==> src/rtl/td4_prog_store.sv <==
// td4_prog_store: TD4 instruction store. It holds a 16 x 8-bit program that is
// byte-loaded over a valid/ready port. In RUN it presents mem[pc] to the CPU as
// {immediate, opcode}.
// Optional build macro TD4_PROG_DEFAULT_EN: reset preloads a LED-chaser program
// instead of all-zero words.
module td4_prog_store #(
   parameter int DEPTH = 16,
   parameter int WIDTH = 8
) (
   input  logic             clk,
   input  logic             rst_n,
   input  logic             load_mode,
   input  logic             wr_valid,
   input  logic [WIDTH-1:0] wr_data,
   output logic             wr_ready,
   output logic [3:0]       wr_addr,
   output logic             prog_full,
   input  logic [3:0]       pc,
   output logic [3:0]       opcode,
   output logic [3:0]       immediate,
   output logic             cpu_run
);

   localparam logic [1:0] IDLE = 2'd0;
   localparam logic [1:0] LOAD = 2'd1;
   localparam logic [1:0] RUN  = 2'd2;

   logic [1:0]       state_reg;
   logic [1:0]       state_next;
   logic [3:0]       addr_reg;
   logic             full_reg;
   logic             write_en;
   logic             enter_load;
   logic [WIDTH-1:0] fetch_word;
   logic [WIDTH-1:0] mem_reg [DEPTH];

   // Value a word takes on reset: a chaser program or all zeros.
   function automatic logic [WIDTH-1:0] boot_word(input int idx);
      logic [WIDTH-1:0] w;
      w = '0;
`ifdef TD4_PROG_DEFAULT_EN
      case (idx)
         0:       w = WIDTH'(8'h1B);   // OUT 1
         1:       w = WIDTH'(8'h2B);   // OUT 2
         2:       w = WIDTH'(8'h4B);   // OUT 4
         3:       w = WIDTH'(8'h8B);   // OUT 8
         4:       w = WIDTH'(8'h0F);   // JMP 0
         default: w = '0;
      endcase
`else
      if (idx < 0) w = '0;
`endif
      return w;
   endfunction

   // Writes are accepted only while the loader owns the memory. A write in the
   // last LOAD cycle, when load_mode has already dropped, still lands.
   assign write_en   = wr_valid && (state_reg == LOAD);
   // Any edge into LOAD restarts the load at address 0.
   assign enter_load = load_mode && (state_reg != LOAD);

   // Next state depends only on load_mode. IDLE and RUN both move to LOAD when
   // load_mode is 1, and every state moves to RUN when load_mode is 0.
   always_comb begin
      state_next = RUN;
      if (load_mode) state_next = LOAD;
   end

   // State register.
   always_ff @(posedge clk) begin
      if (!rst_n) state_reg <= IDLE;
      else        state_reg <= state_next;
   end

   // Load pointer and full flag. A write never coincides with LOAD entry,
   // because entry happens from a state that ignores writes.
   always_ff @(posedge clk) begin
      if (!rst_n) begin
         addr_reg <= 4'd0;
         full_reg <= 1'b0;
      end else if (enter_load) begin
         addr_reg <= 4'd0;
         full_reg <= 1'b0;
      end else if (write_en) begin
         addr_reg <= addr_reg + 4'd1;
         if (addr_reg == 4'd15) full_reg <= 1'b1;
      end
   end

   // Program words. Each word is a register with its own reset value, so a
   // reset clears or preloads the whole program in one cycle.
   generate
      for (genvar gi = 0; gi < DEPTH; gi++) begin : g_word
         localparam logic [WIDTH-1:0] BOOT = boot_word(gi);
         // Capture the loader byte when this word is the write target.
         always_ff @(posedge clk) begin
            if (!rst_n)
               mem_reg[gi] <= BOOT;
            else if (write_en && (addr_reg == 4'(gi)))
               mem_reg[gi] <= wr_data;
         end
      end
   endgenerate

   // Zero-latency fetch. Outside RUN the CPU sees 8'h00 (ADD A,0), which has
   // no side effects.
   always_comb begin
      fetch_word = '0;
      if (state_reg == RUN) fetch_word = mem_reg[pc];
   end

   assign opcode    = fetch_word[3:0];
   assign immediate = fetch_word[7:4];
   assign wr_ready  = (state_reg == LOAD);
   assign cpu_run   = (state_reg == RUN);
   assign wr_addr   = addr_reg;
   assign prog_full = full_reg;

endmodule

==> config.mk <==
export PLATFORM = ihp-sg13g2
export DESIGN_NAME = td4_prog_store
export DESIGN_NICKNAME = d
export VERILOG_FILES = /design/src/rtl/td4_prog_store.sv
export SDC_FILE = /design/constraint.sdc
export NUM_CORES = 1
export LEC_CHECK = 0
export BUFFER_PORTS_ARGS = -buffer_cell sg13g2_buf_4
export CAP_MARGIN = 20
export CORE_MARGIN = 18
export CORE_UTILIZATION = 41
export DETAILED_ROUTE_END_ITERATION = 6
export PLACE_DENSITY = 0.69
export RECOVER_POWER = 50
export SYNTH_ARGS = -nofsm -noshare
export SYNTH_HDL_FRONTEND = slang
export SYNTH_SLANG_ARGS = --single-unit
==> constraint.sdc <==
create_clock -name clk -period 1.85 [get_ports clk]
set_input_delay 0.37 -clock clk [delete_from_list [all_inputs] [get_ports clk]]
set_output_delay 0.37 -clock clk [all_outputs]
set_load 0.02 [all_outputs]
## Word-level counts from Yosys, hierarchy flattened

Memories as Yosys holds them, arrays and structs flattened.
Cells that the tools add are included.

| word-level totals | value |
|---|---|
| register bits | 7 |
| bits in writable memories | 128 |
| bits of input ports | 16 |
| output and inout port bits | 15 |
| word-level logic and storage cells | 128 |
| memories | 1 |

Memory list:

| name | depth | bits a word | rd ports | clocked after memory_dff | write ports | line | text |
|---|---|---|---|---|---|---|---|
| mem_reg | 16 | 8 | 1 | 0 | 16 | 35 | `logic [WIDTH-1:0] mem_reg [DEPTH];` |

| operators by class | value |
|---|---|
| add/sub/neg operators | 1 |
| equality and inequality tests | 18 |
| mux-type cells | 67 |
| bitwise operators | 17 |
| reductions and logical operators | 21 |

Operators with widths:

| kind | number |
|---|---|
| $mux W8 | 17 |
| $mux W1 | 49 |
| $eq A4 B4 Y1 const B | 8 |
| $logic_and A1 B1 Y1 | 18 |
| $eq A4 B3 Y1 const B | 4 |
| $or A1 B1 Y1 | 16 |
| $eq A4 B2 Y1 const B | 2 |
| $add A4 B1 Y4 const B | 1 |
| $eq A4 B1 Y1 const B | 1 |
| $logic_not A4 Y1 | 1 |
| $eq A2 B1 Y1 const B | 1 |
| $eq A2 B2 Y1 const B | 1 |
| $mux W2 | 1 |
| $ne A2 B1 Y1 const B | 1 |
| $reduce_and A2 Y1 | 1 |
| $reduce_or A2 Y1 | 1 |
| $not A1 Y1 | 1 |

## Longest topological paths before layout

Gate-level depths: netlist (run 1).

| depth | value |
|---|---|
| depth in word-level cells | 7 |
| depth in mapped cells | 10 |
| gate-level depth less buffers | 5 |

## Worst setup path after synthesis (run 1)

Ideal clock, no wire load.

| timing | value |
|---|---|
| path type | input port to output port |
| start point | in pc[3] |
| end point | out immediate[0] |
| data arrival time | 1.226 ns |
| required time | 1.480 ns |
| setup slack | 0.254 ns |
| stages | 7 |
| path buffers | 3 |
| path through | buf_1 -> nor2b_1 -> buf_1 -> buf_1 -> a22oi_1 -> nand3_1 -> o21ai_1 |

| on the way | value |
|---|---|
| cells in the longest elaborated chain, start to end | 2 |

Ends and longest elaborated chain:

| element | line | text |
|---|---|---|
| start: declaration | 18 | `input logic [3:0] pc,` |
| $mem_v2 Z16 W8 | n/a |  |
| $mux W8 | 109 | `if (state_reg == RUN) fetch_word = mem_reg[pc];` |
| end: declaration | 20 | `output logic [3:0] immediate,` |

Every way passes these cells.

## Worst setup path in the final report (run 1)

| timing | value |
|---|---|
| start point | reg state_reg[1] |
| end point | out immediate[0] |

| on the way | value |
|---|---|
| cells in the longest elaborated chain, start to end | 2 |

Ends and longest elaborated chain:

| element | line | text |
|---|---|---|
| start: declaration | 28 | `logic [1:0] state_reg;` |
| start signal: assignment | 72 | `else state_reg <= state_next;` |
| $eq A2 B2 Y1 | 109 |  |
| $mux W8 | 109 |  |

Every way passes these cells.

==> run_summary.xml, run 1 <==
<?xml version="1.0" encoding="UTF-8"?>
<metrics>
  <group name="run_status">
    <metric name="status" unit="">complete, but fails checks</metric>
    <metric name="violated_checks" unit="">fanout limit</metric>
  </group>
  <group name="sta">
    <metric name="finalClockSkew" unit="ns">0.00813</metric>
    <metric name="min_period" unit="ns">1.77</metric>
    <metric name="totalNegativeSetupSlack" unit="ns">0</metric>
    <metric name="maxSlewHeadroom" unit="">0.777</metric>
    <metric name="final_min_period_over_clock_period" unit="">0.959</metric>
    <metric name="fmax" unit="GHz">0.564</metric>
    <metric name="endpoints_failing_setup" unit="">0</metric>
    <metric name="drv_fanout" unit="">1</metric>
    <metric name="timing_hold_violations_final" unit="">0</metric>
    <metric name="hold_ws" unit="ns">0.131</metric>
    <metric name="final-max-slew-violation-count" unit="">0</metric>
    <metric name="worst_tran_pin_value" unit="ns">0.559</metric>
  </group>
  <group name="synth">
    <metric name="post_synth.cell_area_avg" unit="µm²">15.7</metric>
    <metric name="synth_simple_gate_area_share" unit="">0.229</metric>
    <metric name="dominant_combinational_cell_family_by_area_after_synthesis" unit="">simple AND/OR/NAND/NOR gates</metric>
    <metric name="ys_types" unit="">30</metric>
    <metric name="yosys_most_used_dff" unit="">dfrbpq_1</metric>
    <metric name="synthDominantAreaCellType" unit="">dfrbpq_1</metric>
    <metric name="synth.top_cells.by_count" unit="">nand2_1 (245), o21ai_1 (189), dfrbpq_1 (135), nand2b_1 (57), buf_1 (44)</metric>
    <metric name="synth_seq_area_share" unit="">0.517</metric>
    <metric name="synthXorXnorAreaFrac" unit="">0.00454</metric>
    <metric name="yosys.area.top_type_share" unit="">0.517</metric>
    <metric name="synth-seq-cells" unit="">135</metric>
    <metric name="post_synth_inst_count" unit="">815</metric>
    <metric name="post_synth_mux_area_share" unit="">0.0179</metric>
    <metric name="post-synth-top-count-cell" unit="">nand2_1</metric>
    <metric name="area_fraction_in_compound_gates_after_synthesis" unit="">0.159</metric>
    <metric name="synth_area" unit="mm²">0.0128</metric>
    <metric name="synth.top_cells.by_area" unit="">dfrbpq_1 (52%), nand2_1 (14%), o21ai_1 (13%), nand2b_1 (4.0%), buf_1 (2.5%)</metric>
    <metric name="synth-warning-count" unit="">1</metric>
  </group>
  <group name="setup_path">
    <metric name="origin_of_the_critical_flop_to_flop_path" unit="">state_reg[0]$_SDFF_PN0_</metric>
    <metric name="start_to_end_type_of_the_worst_setup_path" unit="">reg2out</metric>
    <metric name="worst_setup_path_startpoint" unit="">state_reg[1]$_SDFF_PN0_</metric>
    <metric name="critPathSlowestCell" unit="">nor2b_2</metric>
    <metric name="critical_path.n_buffers_inverters" unit="">2</metric>
    <metric name="critical-path-top-cell-by-count" unit="">nor2b_2</metric>
    <metric name="setup.reg_to_reg.worst_slack" unit="ns">0.24</metric>
    <metric name="worst-path-stages" unit="">6</metric>
    <metric name="crit_arrival" unit="ns">1.40</metric>
    <metric name="cp_cell_sequence" unit="">nor2b_2 &gt; nor2b_2 &gt; buf_2 &gt; nand3_1 &gt; o21ai_1 &gt; buf_4</metric>
    <metric name="worst_path_dominant_cell_family" unit="">simple AND/OR/NAND/NOR gates</metric>
    <metric name="r2r_cells" unit="">6</metric>
    <metric name="crit_path_max_incr_delay" unit="ns">0.19</metric>
    <metric name="critical_path.endpoint_type" unit="">output port</metric>
    <metric name="cp-start-kind" unit="">register</metric>
    <metric name="regToRegEndpoint" unit="">mem_reg[3][6]$_SDFFCE_PN0P_</metric>
    <metric name="worstPathRequired" unit="ns">1.48</metric>
    <metric name="timing.critical_path.fanout_max" unit="">3</metric>
  </group>
  <group name="place">
    <metric name="routabilityCongestion" unit="">0.487</metric>
    <metric name="place.detailed.instances" unit="">1012</metric>
    <metric name="portBuffers" unit="">30</metric>
    <metric name="detailed_place_hpwl" unit="mm">20.9</metric>
  </group>
  <group name="worst_hold_path">
    <metric name="hold_path.startpoint" unit="">load_mode</metric>
    <metric name="hold_path_depth" unit="">2</metric>
    <metric name="hold_path_class" unit="">in2reg</metric>
    <metric name="hold-path-endpoint" unit="">state_reg[1]$_SDFF_PN0_</metric>
  </group>
  <group name="clock_tree">
    <metric name="ctsHtreeMaxLevel" unit="">5</metric>
    <metric name="worst_skew_pair.late_latency" unit="ns">0.37</metric>
    <metric name="clkSinkCount" unit="">135</metric>
    <metric name="cts_hold_repair.buffers" unit="">0</metric>
    <metric name="clk_pin_slew_worst_paths" unit="ns">0.02</metric>
    <metric name="clk_root_buffer_cell" unit="">buf_8</metric>
    <metric name="cts-buffers-inserted" unit="">49</metric>
    <metric name="clk_path_buf_depth" unit="">3</metric>
    <metric name="cts_tree" unit="">built</metric>
  </group>
  <group name="die">
    <metric name="tap-cell-count" unit="">0</metric>
    <metric name="die_height" unit="µm">213</metric>
    <metric name="floorplan.die_area" unit="mm²">0.0452</metric>
    <metric name="num_io_pins" unit="">31</metric>
    <metric name="floorplan.initialDensity" unit="">0.417</metric>
    <metric name="placement_rows" unit="">46</metric>
    <metric name="fp.dieW" unit="µm">213</metric>
    <metric name="coreArea" unit="mm²">0.0306</metric>
  </group>
  <group name="drt">
    <metric name="detail_route.iter0.violations" unit="">361</metric>
    <metric name="metal4_wirelength" unit="µm">696</metric>
    <metric name="firstDrtPassIters" unit="">5</metric>
    <metric name="detail_route.vias_per_cell" unit="">5.67</metric>
    <metric name="routedLengthmetal2" unit="mm">14.4</metric>
    <metric name="detail_route.wl_per_cell" unit="µm">25.3</metric>
    <metric name="antenna_violating_nets_post_route" unit="">0</metric>
    <metric name="top_layer_used" unit="">Metal4</metric>
    <metric name="remaining_drcs" unit="">0</metric>
    <metric name="route.metal3.wl" unit="mm">12.1</metric>
    <metric name="route.final.wire_length" unit="mm">27.1</metric>
    <metric name="dr_total_vias" unit="">6075</metric>
  </group>
  <group name="layout">
    <metric name="diodes" unit="">0</metric>
    <metric name="ff_latch_area" unit="mm²">0.00661</metric>
    <metric name="finish.net_count" unit="">1082</metric>
    <metric name="multiInputGateArea" unit="mm²">0.00521</metric>
    <metric name="postLayoutCoreUtil" unit="">0.513</metric>
    <metric name="flow.area_growth_from_synthesis" unit="%">23.0</metric>
    <metric name="largest_register_ff_count" unit="">128</metric>
    <metric name="final_cells" unit="">1071</metric>
    <metric name="layout-drive-gt1-share" unit="">0.0999</metric>
    <metric name="fillerInstances" unit="">1787</metric>
  </group>
  <group name="pwr">
    <metric name="power.density" unit="mW/mm²">505</metric>
    <metric name="static-leakage-power" unit="nW">1010</metric>
    <metric name="max-vdd-ir-drop" unit="µV">7400</metric>
  </group>
  <group name="grt">
    <metric name="first_global_vias" unit="">6031</metric>
    <metric name="grt_start_max_net_pins" unit="">17</metric>
    <metric name="grt_antenna_before_repair" unit="">0</metric>
    <metric name="grt-ovfl-total" unit="">0</metric>
    <metric name="grt_pass1_wl" unit="mm">41.6</metric>
    <metric name="grt_use_total" unit="">0.0817</metric>
  </group>
  <group name="flow_run">
    <metric name="max_cap_violations" unit="">0</metric>
  </group>
</metrics>
==> power breakdown <==
part / switching, W / internal (W)
clock network: 0.00109 / 0.00257
registers: 0.00000312 / 0.00397
logic: 0.000210 / 0.000104
==> cell families (layout without fill, tap and decap cells) <==
| kind of cell | count (synthesis) | in the layout |
|---|---|---|
| simple gates | 357 | 357 |
| compound gates | 218 | 218 |
| flops | 135 | 135 |
| buf+inv | 94 | 216 |
| mux | 6 | 6 |
| xor+xnor | 4 | 4 |
| other cells | 1 | 135 |
==> worst register-to-register path, stage delays in order (launching register included) <==
cell and delay (ns):
dfrbpq_1 0.19, nor2b_2 0.19, nand4_1 0.19, nor3_1 0.48
buf_1 0.27, nand2_1 0.10, o21ai_1 0.06
==> layout by cell type (no fill, tap or decap) <==
cell,netlist,routed
inv_1,19,26
xor2_1,3,3
buf_8,11,36
o21ai_1,189,189
a21oi_1,3,3
nor2_1,9,10
nand2b_2,1,1
and3_1,1,1
nor3_2,7,4
buf_16,1,16
mux4_1,6,6
nand4_1,1,1
and2_1,3,3
a22oi_1,24,24
nor4_1,1,2
nor3_1,0,3
buf_4,4,25
nor4_2,5,4
buf_1,44,102
nand2b_1,57,57
nand2_2,7,7
xnor2_1,1,1
a221oi_1,2,2
dfrbpq_1,135,135
buf_2,15,11
nand2_1,245,245
nor2b_1,7,5
nor2b_2,1,3
tiehi,1,135
nand3_1,11,11
==> area by class of cell <==
class / instances / area share
clock buffers: 49 / 0.0957
flip-flops and latches: 135 / 0.421
multi-input cells: 585 / 0.331
inverters: 19 / 0.00658
tie cells: 135 / 0.0623
repair buffers: 141 / 0.0810
clock inverters: 7 / 0.00242
==> what timing repair did <==
action | 4_1_cts | 5_1_grt
pin swaps | 0 | 3
setup buffers | 0 | 3
endpoints found under the setup margin | 7 | 7
gates resized for setup | 3 | 4
==> metal layers <==
metal,track usage,up-vias
Metal1,-,3182
Metal2,0.203,2743
Metal3,0.131,150
Metal4,0,0
Metal5,0,-
==> metrics by stage <==
step                      area (µm²)  setup slack [ns]  power [W]
after floorplan                13800             0.254    0.00420
after global placement         14200             0.134    0.00430
after detailed placement       14200           0.00685    0.00430
after CTS                      15800           0.00689    0.00796
after global routing           15700          -0.00947    0.00815
final                          15700            0.0761    0.00794
==> how the worst max path moves through the flow <==
stage               slack (ns)            to
finish                    0.08  immediate[0]
global route            -0.009  immediate[1]
CTS                      0.007     opcode[3]
detailed placement       0.007     opcode[3]
global placement          0.13     opcode[1]
floorplan                 0.25  immediate[0]
(Power assumes the default switching activity.)
==> inputs of run 2 (changes only) <==
- PLACE_DENSITY: 0.69 -> not set
- PLACE_DENSITY_LB_ADDON: not set -> 0.1
==> run_summary.xml, run 2 (synthesis results as in run 1) <==
<?xml version="1.0" encoding="UTF-8"?>
<metrics>
  <group name="run_status">
    <metric name="status" unit="">complete, but fails checks</metric>
    <metric name="violated_checks" unit="">fanout limit</metric>
  </group>
  <group name="drt">
    <metric name="detail_route.iter0.violations" unit="">259</metric>
    <metric name="detail_route.vias_per_cell" unit="">5.57</metric>
    <metric name="antenna_violating_nets_post_route" unit="">0</metric>
    <metric name="metal4_wirelength" unit="mm">1.16</metric>
    <metric name="routedLengthmetal2" unit="mm">13.6</metric>
    <metric name="route.metal3.wl" unit="mm">11.8</metric>
    <metric name="remaining_drcs" unit="">0</metric>
    <metric name="dr_total_vias" unit="">5965</metric>
    <metric name="route.final.wire_length" unit="mm">26.6</metric>
    <metric name="firstDrtPassIters" unit="">4</metric>
    <metric name="detail_route.wl_per_cell" unit="µm">24.8</metric>
  </group>
  <group name="clock_tree">
    <metric name="cts_tree" unit="">built</metric>
    <metric name="clk_pin_slew_worst_paths" unit="ns">0.02</metric>
    <metric name="clk_root_buffer_cell" unit="">buf_8</metric>
    <metric name="cts-buffers-inserted" unit="">49</metric>
    <metric name="worst_skew_pair.late_latency" unit="ns">0.37</metric>
    <metric name="clk_path_buf_depth" unit="">3</metric>
    <metric name="clkSinkCount" unit="">135</metric>
    <metric name="ctsHtreeMaxLevel" unit="">5</metric>
  </group>
  <group name="layout">
    <metric name="final_area" unit="mm²">0.0158</metric>
    <metric name="flow.area_growth_from_synthesis" unit="%">23.5</metric>
    <metric name="layout.cells.most_common_list" unit="">nand2_1 (244), o21ai_1 (189), tiehi (135)</metric>
    <metric name="largest_register_ff_count" unit="">128</metric>
    <metric name="layout.cells.most_common" unit="">nand2_1</metric>
    <metric name="diodes" unit="">0</metric>
    <metric name="layout-drive-gt1-share" unit="">0.106</metric>
    <metric name="finish.net_count" unit="">1082</metric>
    <metric name="fillerInstances" unit="">1773</metric>
  </group>
  <group name="die">
    <metric name="placement_rows" unit="">46</metric>
    <metric name="tap-cell-count" unit="">0</metric>
    <metric name="floorplan.initialDensity" unit="">0.417</metric>
    <metric name="fp.dieW" unit="µm">213</metric>
    <metric name="coreArea" unit="mm²">0.0306</metric>
    <metric name="num_io_pins" unit="">31</metric>
    <metric name="floorplan.die_area" unit="mm²">0.0452</metric>
    <metric name="die_height" unit="µm">213</metric>
  </group>
  <group name="grt">
    <metric name="grt-ovfl-total" unit="">0</metric>
    <metric name="grt_start_max_net_pins" unit="">17</metric>
    <metric name="grt_antenna_before_repair" unit="">0</metric>
    <metric name="grt_use_total" unit="">0.0813</metric>
    <metric name="grt_pass1_wl" unit="mm">40.9</metric>
    <metric name="first_global_vias" unit="">5999</metric>
  </group>
  <group name="sta">
    <metric name="worst_tran_pin_value" unit="ns">0.477</metric>
    <metric name="timing_hold_violations_final" unit="">0</metric>
    <metric name="drv_fanout" unit="">1</metric>
    <metric name="totalNegativeSetupSlack" unit="ns">0</metric>
    <metric name="maxSlewHeadroom" unit="">0.810</metric>
    <metric name="min_period" unit="ns">1.71</metric>
    <metric name="final_min_period_over_clock_period" unit="">0.925</metric>
    <metric name="final-max-slew-violation-count" unit="">0</metric>
    <metric name="endpoints_failing_setup" unit="">0</metric>
    <metric name="hold_ws" unit="ns">0.128</metric>
    <metric name="finalClockSkew" unit="ns">0.00452</metric>
    <metric name="fmax" unit="GHz">0.584</metric>
  </group>
  <group name="place">
    <metric name="dpl-instance-area" unit="mm²">0.0143</metric>
    <metric name="detailed_place_hpwl" unit="mm">20.6</metric>
    <metric name="portBuffers" unit="">30</metric>
    <metric name="routabilityCongestion" unit="">0.470</metric>
  </group>
  <group name="worst_hold_path">
    <metric name="hold_path_class" unit="">in2reg</metric>
  </group>
  <group name="flow_run">
    <metric name="max_cap_violations" unit="">0</metric>
  </group>
  <group name="pwr">
    <metric name="power.density" unit="mW/mm²">503</metric>
    <metric name="max-vdd-ir-drop" unit="µV">95000</metric>
    <metric name="static-leakage-power" unit="nW">1010</metric>
  </group>
  <group name="setup_path">
    <metric name="worstPathRequired" unit="ns">1.48</metric>
    <metric name="critical_path.endpoint_type" unit="">output port</metric>
    <metric name="crit_arrival" unit="ns">1.34</metric>
    <metric name="cp-start-kind" unit="">register</metric>
    <metric name="setup.reg_to_reg.worst_slack" unit="ns">0.26</metric>
    <metric name="timing.critical_path.fanout_max" unit="">7</metric>
    <metric name="start_to_end_type_of_the_worst_setup_path" unit="">reg2out</metric>
  </group>
</metrics>
-- run 2: final cells by class --
type / count / area, µm² / share of cell area
Sequential cell: 135 / 6620 / 0.419
Multi-Input combinational cell: 585 / 5250 / 0.332
Inverter: 19 / 103 / 0.00655
Timing Repair Buffer: 141 / 1300 / 0.0825
Clock buffer: 49 / 1500 / 0.0952
Tie cell: 135 / 980 / 0.0620
Clock inverter: 7 / 38.1 / 0.00241
-- run 2: metal layers --
layer,GRT usage,vias up,share of wire
Metal3,0.129,129,0.44
Metal1,-,3197,-
Metal5,0,-,0
Metal2,0.201,2639,0.51
Metal4,0.00226,0,0.044
-- run 2: worst paths after layout --
kind	startpoint	end	cells past startpoint
worst min register to register	mem_reg[13][5]$_SDFFCE_PN0P_	mem_reg[13][5]$_SDFFCE_PN0P_	2
worst max-delay path	state_reg[1]$_SDFF_PN0_	immediate[3]	5
worst min-delay path	load_mode	state_reg[1]$_SDFF_PN0_	2
worst max register to register	state_reg[1]$_SDFF_PN0_	mem_reg[15][2]$_SDFFCE_PN0P_	8
-- run 2: critical path, cell delays in order (launching register included) --
cell and delay, ns:
dfrbpq_2 0.18, nor2b_2 0.14, nor2b_2 0.23, nand3_1 0.16, o21ai_1 0.11, buf_4 0.16
-- run 2: power breakdown --
group | total [W] | internal [W] | switching (W)
registers | 0.00397 | 0.00397 | 0.00000339
clock network | 0.00365 | 0.00257 | 0.00108
logic | 0.000312 | 0.000106 | 0.000206
total | 0.00794 | 0.00664 | 0.00129
-- run 2: repair_timing --
| action | 4_1_cts | 5_1_grt |
|---|---|---|
| gates cloned | 0 | 0 |
| resized for setup | 2 | 2 |
| setup endpoints to repair | 8 | 8 |
| pin swaps | 0 | 1 |
| setup buffers | 0 | 3 |
| hold buffers | 0 | 0 |
-- run 2: per-stage QoR --
stage / cells / utilization / power, W / setup WS [ns]
4_1_cts: 1068 / 0.516 / 0.00797 / 0.0250
2_1_floorplan: 949 / - / 0.00420 / 0.254
6_report: 1071 / 0.516 / 0.00794 / 0.139
3_3_place_gp: 1013 / 0.466 / 0.00431 / 0.123
5_1_grt: 1071 / 0.516 / 0.00816 / -0.00460
3_5_place_dp: 1013 / 0.466 / 0.00431 / 0.107
==> inputs of run 3 (changes only) <==
- clock period: 1.85 -> 1.7 ns (I/O delays scaled with it)
==> run_summary.xml, run 3 (synthesis results as in run 1) <==
<?xml version="1.0" encoding="UTF-8"?>
<metrics>
  <group name="layout">
    <metric name="layout.cells.most_common" unit="">nand2_1</metric>
    <metric name="final_area" unit="mm²">0.0160</metric>
    <metric name="layout.cells.most_common_list" unit="">nand2_1 (243), o21ai_1 (189), dfrbpq_1 (135), tiehi (135), buf_1 (90)</metric>
    <metric name="flow.area_growth_from_synthesis" unit="%">25.2</metric>
    <metric name="layout-drive-gt1-share" unit="">0.123</metric>
    <metric name="final_cells" unit="">1077</metric>
    <metric name="postLayoutCoreUtil" unit="">0.522</metric>
    <metric name="diodes" unit="">0</metric>
    <metric name="largest_register_ff_count" unit="">128</metric>
    <metric name="finish.net_count" unit="">1088</metric>
  </group>
  <group name="drt">
    <metric name="antenna_violating_nets_post_route" unit="">0</metric>
    <metric name="route.final.wire_length" unit="mm">26.6</metric>
    <metric name="detail_route.vias_per_cell" unit="">5.52</metric>
    <metric name="detail_route.wl_per_cell" unit="µm">24.7</metric>
    <metric name="detail_route.iter0.violations" unit="">269</metric>
    <metric name="firstDrtPassIters" unit="">5</metric>
    <metric name="remaining_drcs" unit="">0</metric>
    <metric name="dr_total_vias" unit="">5942</metric>
  </group>
  <group name="grt">
    <metric name="first_global_vias" unit="">6093</metric>
    <metric name="grt_antenna_before_repair" unit="">0</metric>
    <metric name="grt_pass1_wl" unit="mm">41.1</metric>
    <metric name="grt-ovfl-total" unit="">0</metric>
    <metric name="grt_start_max_net_pins" unit="">17</metric>
    <metric name="grt_use_total" unit="">0.0813</metric>
  </group>
  <group name="pwr">
    <metric name="switchingPower" unit="W">0.00141</metric>
    <metric name="static-leakage-power" unit="nW">1000</metric>
    <metric name="power.density" unit="mW/mm²">541</metric>
    <metric name="power_frac_clock" unit="">0.460</metric>
    <metric name="power.combinational.fraction" unit="">0.041</metric>
    <metric name="power.switching_fraction" unit="">0.163</metric>
    <metric name="p_int" unit="W">0.00724</metric>
    <metric name="totalPowerFinal" unit="W">0.00865</metric>
    <metric name="sequentialPowerShare" unit="">0.499</metric>
    <metric name="max-vdd-ir-drop" unit="µV">16000</metric>
  </group>
  <group name="die">
    <metric name="coreArea" unit="mm²">0.0306</metric>
    <metric name="num_io_pins" unit="">31</metric>
    <metric name="floorplan.die_area" unit="mm²">0.0452</metric>
    <metric name="tap-cell-count" unit="">0</metric>
    <metric name="fp.dieW" unit="µm">213</metric>
    <metric name="placement_rows" unit="">46</metric>
    <metric name="floorplan.initialDensity" unit="">0.417</metric>
    <metric name="die_height" unit="µm">213</metric>
  </group>
  <group name="run_status">
    <metric name="violated_checks" unit="">fanout limit</metric>
    <metric name="status" unit="">complete, but fails checks</metric>
  </group>
  <group name="sta">
    <metric name="fmax" unit="GHz">0.602</metric>
    <metric name="finalClockSkew" unit="ns">0.00493</metric>
    <metric name="final-max-slew-violation-count" unit="">0</metric>
    <metric name="maxSlewHeadroom" unit="">0.849</metric>
    <metric name="drv_fanout" unit="">1</metric>
    <metric name="endpoints_failing_setup" unit="">0</metric>
    <metric name="setup_repair_after_global_routing_missed_its_margin" unit="">yes</metric>
    <metric name="timing_hold_violations_final" unit="">0</metric>
    <metric name="worst_tran_pin_value" unit="ns">0.378</metric>
    <metric name="final_min_period_over_clock_period" unit="">0.978</metric>
    <metric name="post-route-worst-setup-slack" unit="ns">0.0382</metric>
    <metric name="min_period" unit="ns">1.66</metric>
  </group>
  <group name="clock_tree">
    <metric name="worst_skew_pair.late_latency" unit="ns">0.37</metric>
    <metric name="clk_pin_slew_worst_paths" unit="ns">0.02</metric>
    <metric name="clkSinkCount" unit="">135</metric>
    <metric name="cts-buffers-inserted" unit="">49</metric>
    <metric name="clk_path_buf_depth" unit="">3</metric>
    <metric name="cts_tree" unit="">built</metric>
    <metric name="clk_root_buffer_cell" unit="">buf_8</metric>
    <metric name="ctsHtreeMaxLevel" unit="">5</metric>
  </group>
  <group name="setup_path">
    <metric name="cp-start-kind" unit="">register</metric>
    <metric name="crit_arrival" unit="ns">1.32</metric>
    <metric name="worstPathRequired" unit="ns">1.36</metric>
    <metric name="timing.critical_path.fanout_max" unit="">7</metric>
    <metric name="start_to_end_type_of_the_worst_setup_path" unit="">reg2out</metric>
    <metric name="critical_path.endpoint_type" unit="">output port</metric>
  </group>
  <group name="place">
    <metric name="portBuffers" unit="">30</metric>
    <metric name="place.detailed.instances" unit="">1017</metric>
    <metric name="dpl-instance-area" unit="mm²">0.0144</metric>
    <metric name="detailed_place_hpwl" unit="mm">20.5</metric>
    <metric name="post-place-ws" unit="ns">0.0549</metric>
    <metric name="routabilityCongestion" unit="">0.472</metric>
  </group>
  <group name="flow_run">
    <metric name="max_cap_violations" unit="">0</metric>
  </group>
  <group name="worst_hold_path">
    <metric name="hold_path_class" unit="">in2reg</metric>
  </group>
</metrics>
-- run 3: cell count changes in the layout (fill, tap and decap cells not counted), sizes merged --
| cell | change |
|---|---|
| buf | +6 |
-- run 3: critical path, stage by stage (launching register included) --
cell	delay, ns
dfrbpq_1	0.17
nor2b_2	0.15
nor2b_2	0.14
buf_8	0.09
nand3_1	0.16
o21ai_1	0.10
buf_4	0.14
-- run 3: area by class of cell --
cell class	instances	area (µm²)
fillers	1752	14600
inverters	19	103
multi-input cells	585	5260
flip-flops and latches	135	6610
repair buffers	147	1510
tie cells	135	980
clock buffers	49	1500
clock inverters	7	38.1
-- run 3: path summary, 6_finish.rpt --
kind	start	endpoint	slack (ns)	depth (start not counted)
setup / recovery	state_reg[1]$_SDFF_PN0_	immediate[0]	0.04	6
hold / removal	load_mode	state_reg[1]$_SDFF_PN0_	0.1	2
setup reg to reg	state_reg[0]$_SDFF_PN0_	mem_reg[5][1]$_SDFFCE_PN0P_	0.19	8
hold reg to reg	prog_full$_SDFFE_PP0P_	prog_full$_SDFFE_PP0P_	0.29	2
-- run 3: metal layers --
layer / routed length, µm / GRT usage / vias up
Metal5: 2 / 0 / -
Metal4: 506 / 0.00177 / 2
Metal3: 12200 / 0.135 / 84
Metal2: 13900 / 0.194 / 2660
Metal1: - / - / 3196
-- run 3: repair_timing --
item	4_1_cts	5_1_grt
setup buffers	2	2
gates cloned	0	0
hold buffers	0	0
gates resized for setup	3	3
setup endpoints to repair	8	8
pin swaps	0	2
-- run 3: through the flow --
step	TNS, ns	hold WS (ns)
after CTS	0	0.0781
after global routing	-0.253	0.0653
after global placement	0	0.280
after floorplan	0	0.270
final	0	0.0983
after detailed placement	0	0.282
-- run 3: power groups by stage --
| stage | sequential [W] | clock [W] | combinational [W] |
|---|---|---|---|
| after floorplan | 0.00435 | 0 | 0.000222 |
| after global placement | 0.00435 | 0 | 0.000348 |
| after detailed placement | 0.00435 | 0 | 0.000347 |
| after CTS | 0.00432 | 0.00403 | 0.000351 |
| after global routing | 0.00432 | 0.00419 | 0.000395 |
| final | 0.00432 | 0.00398 | 0.000355 |
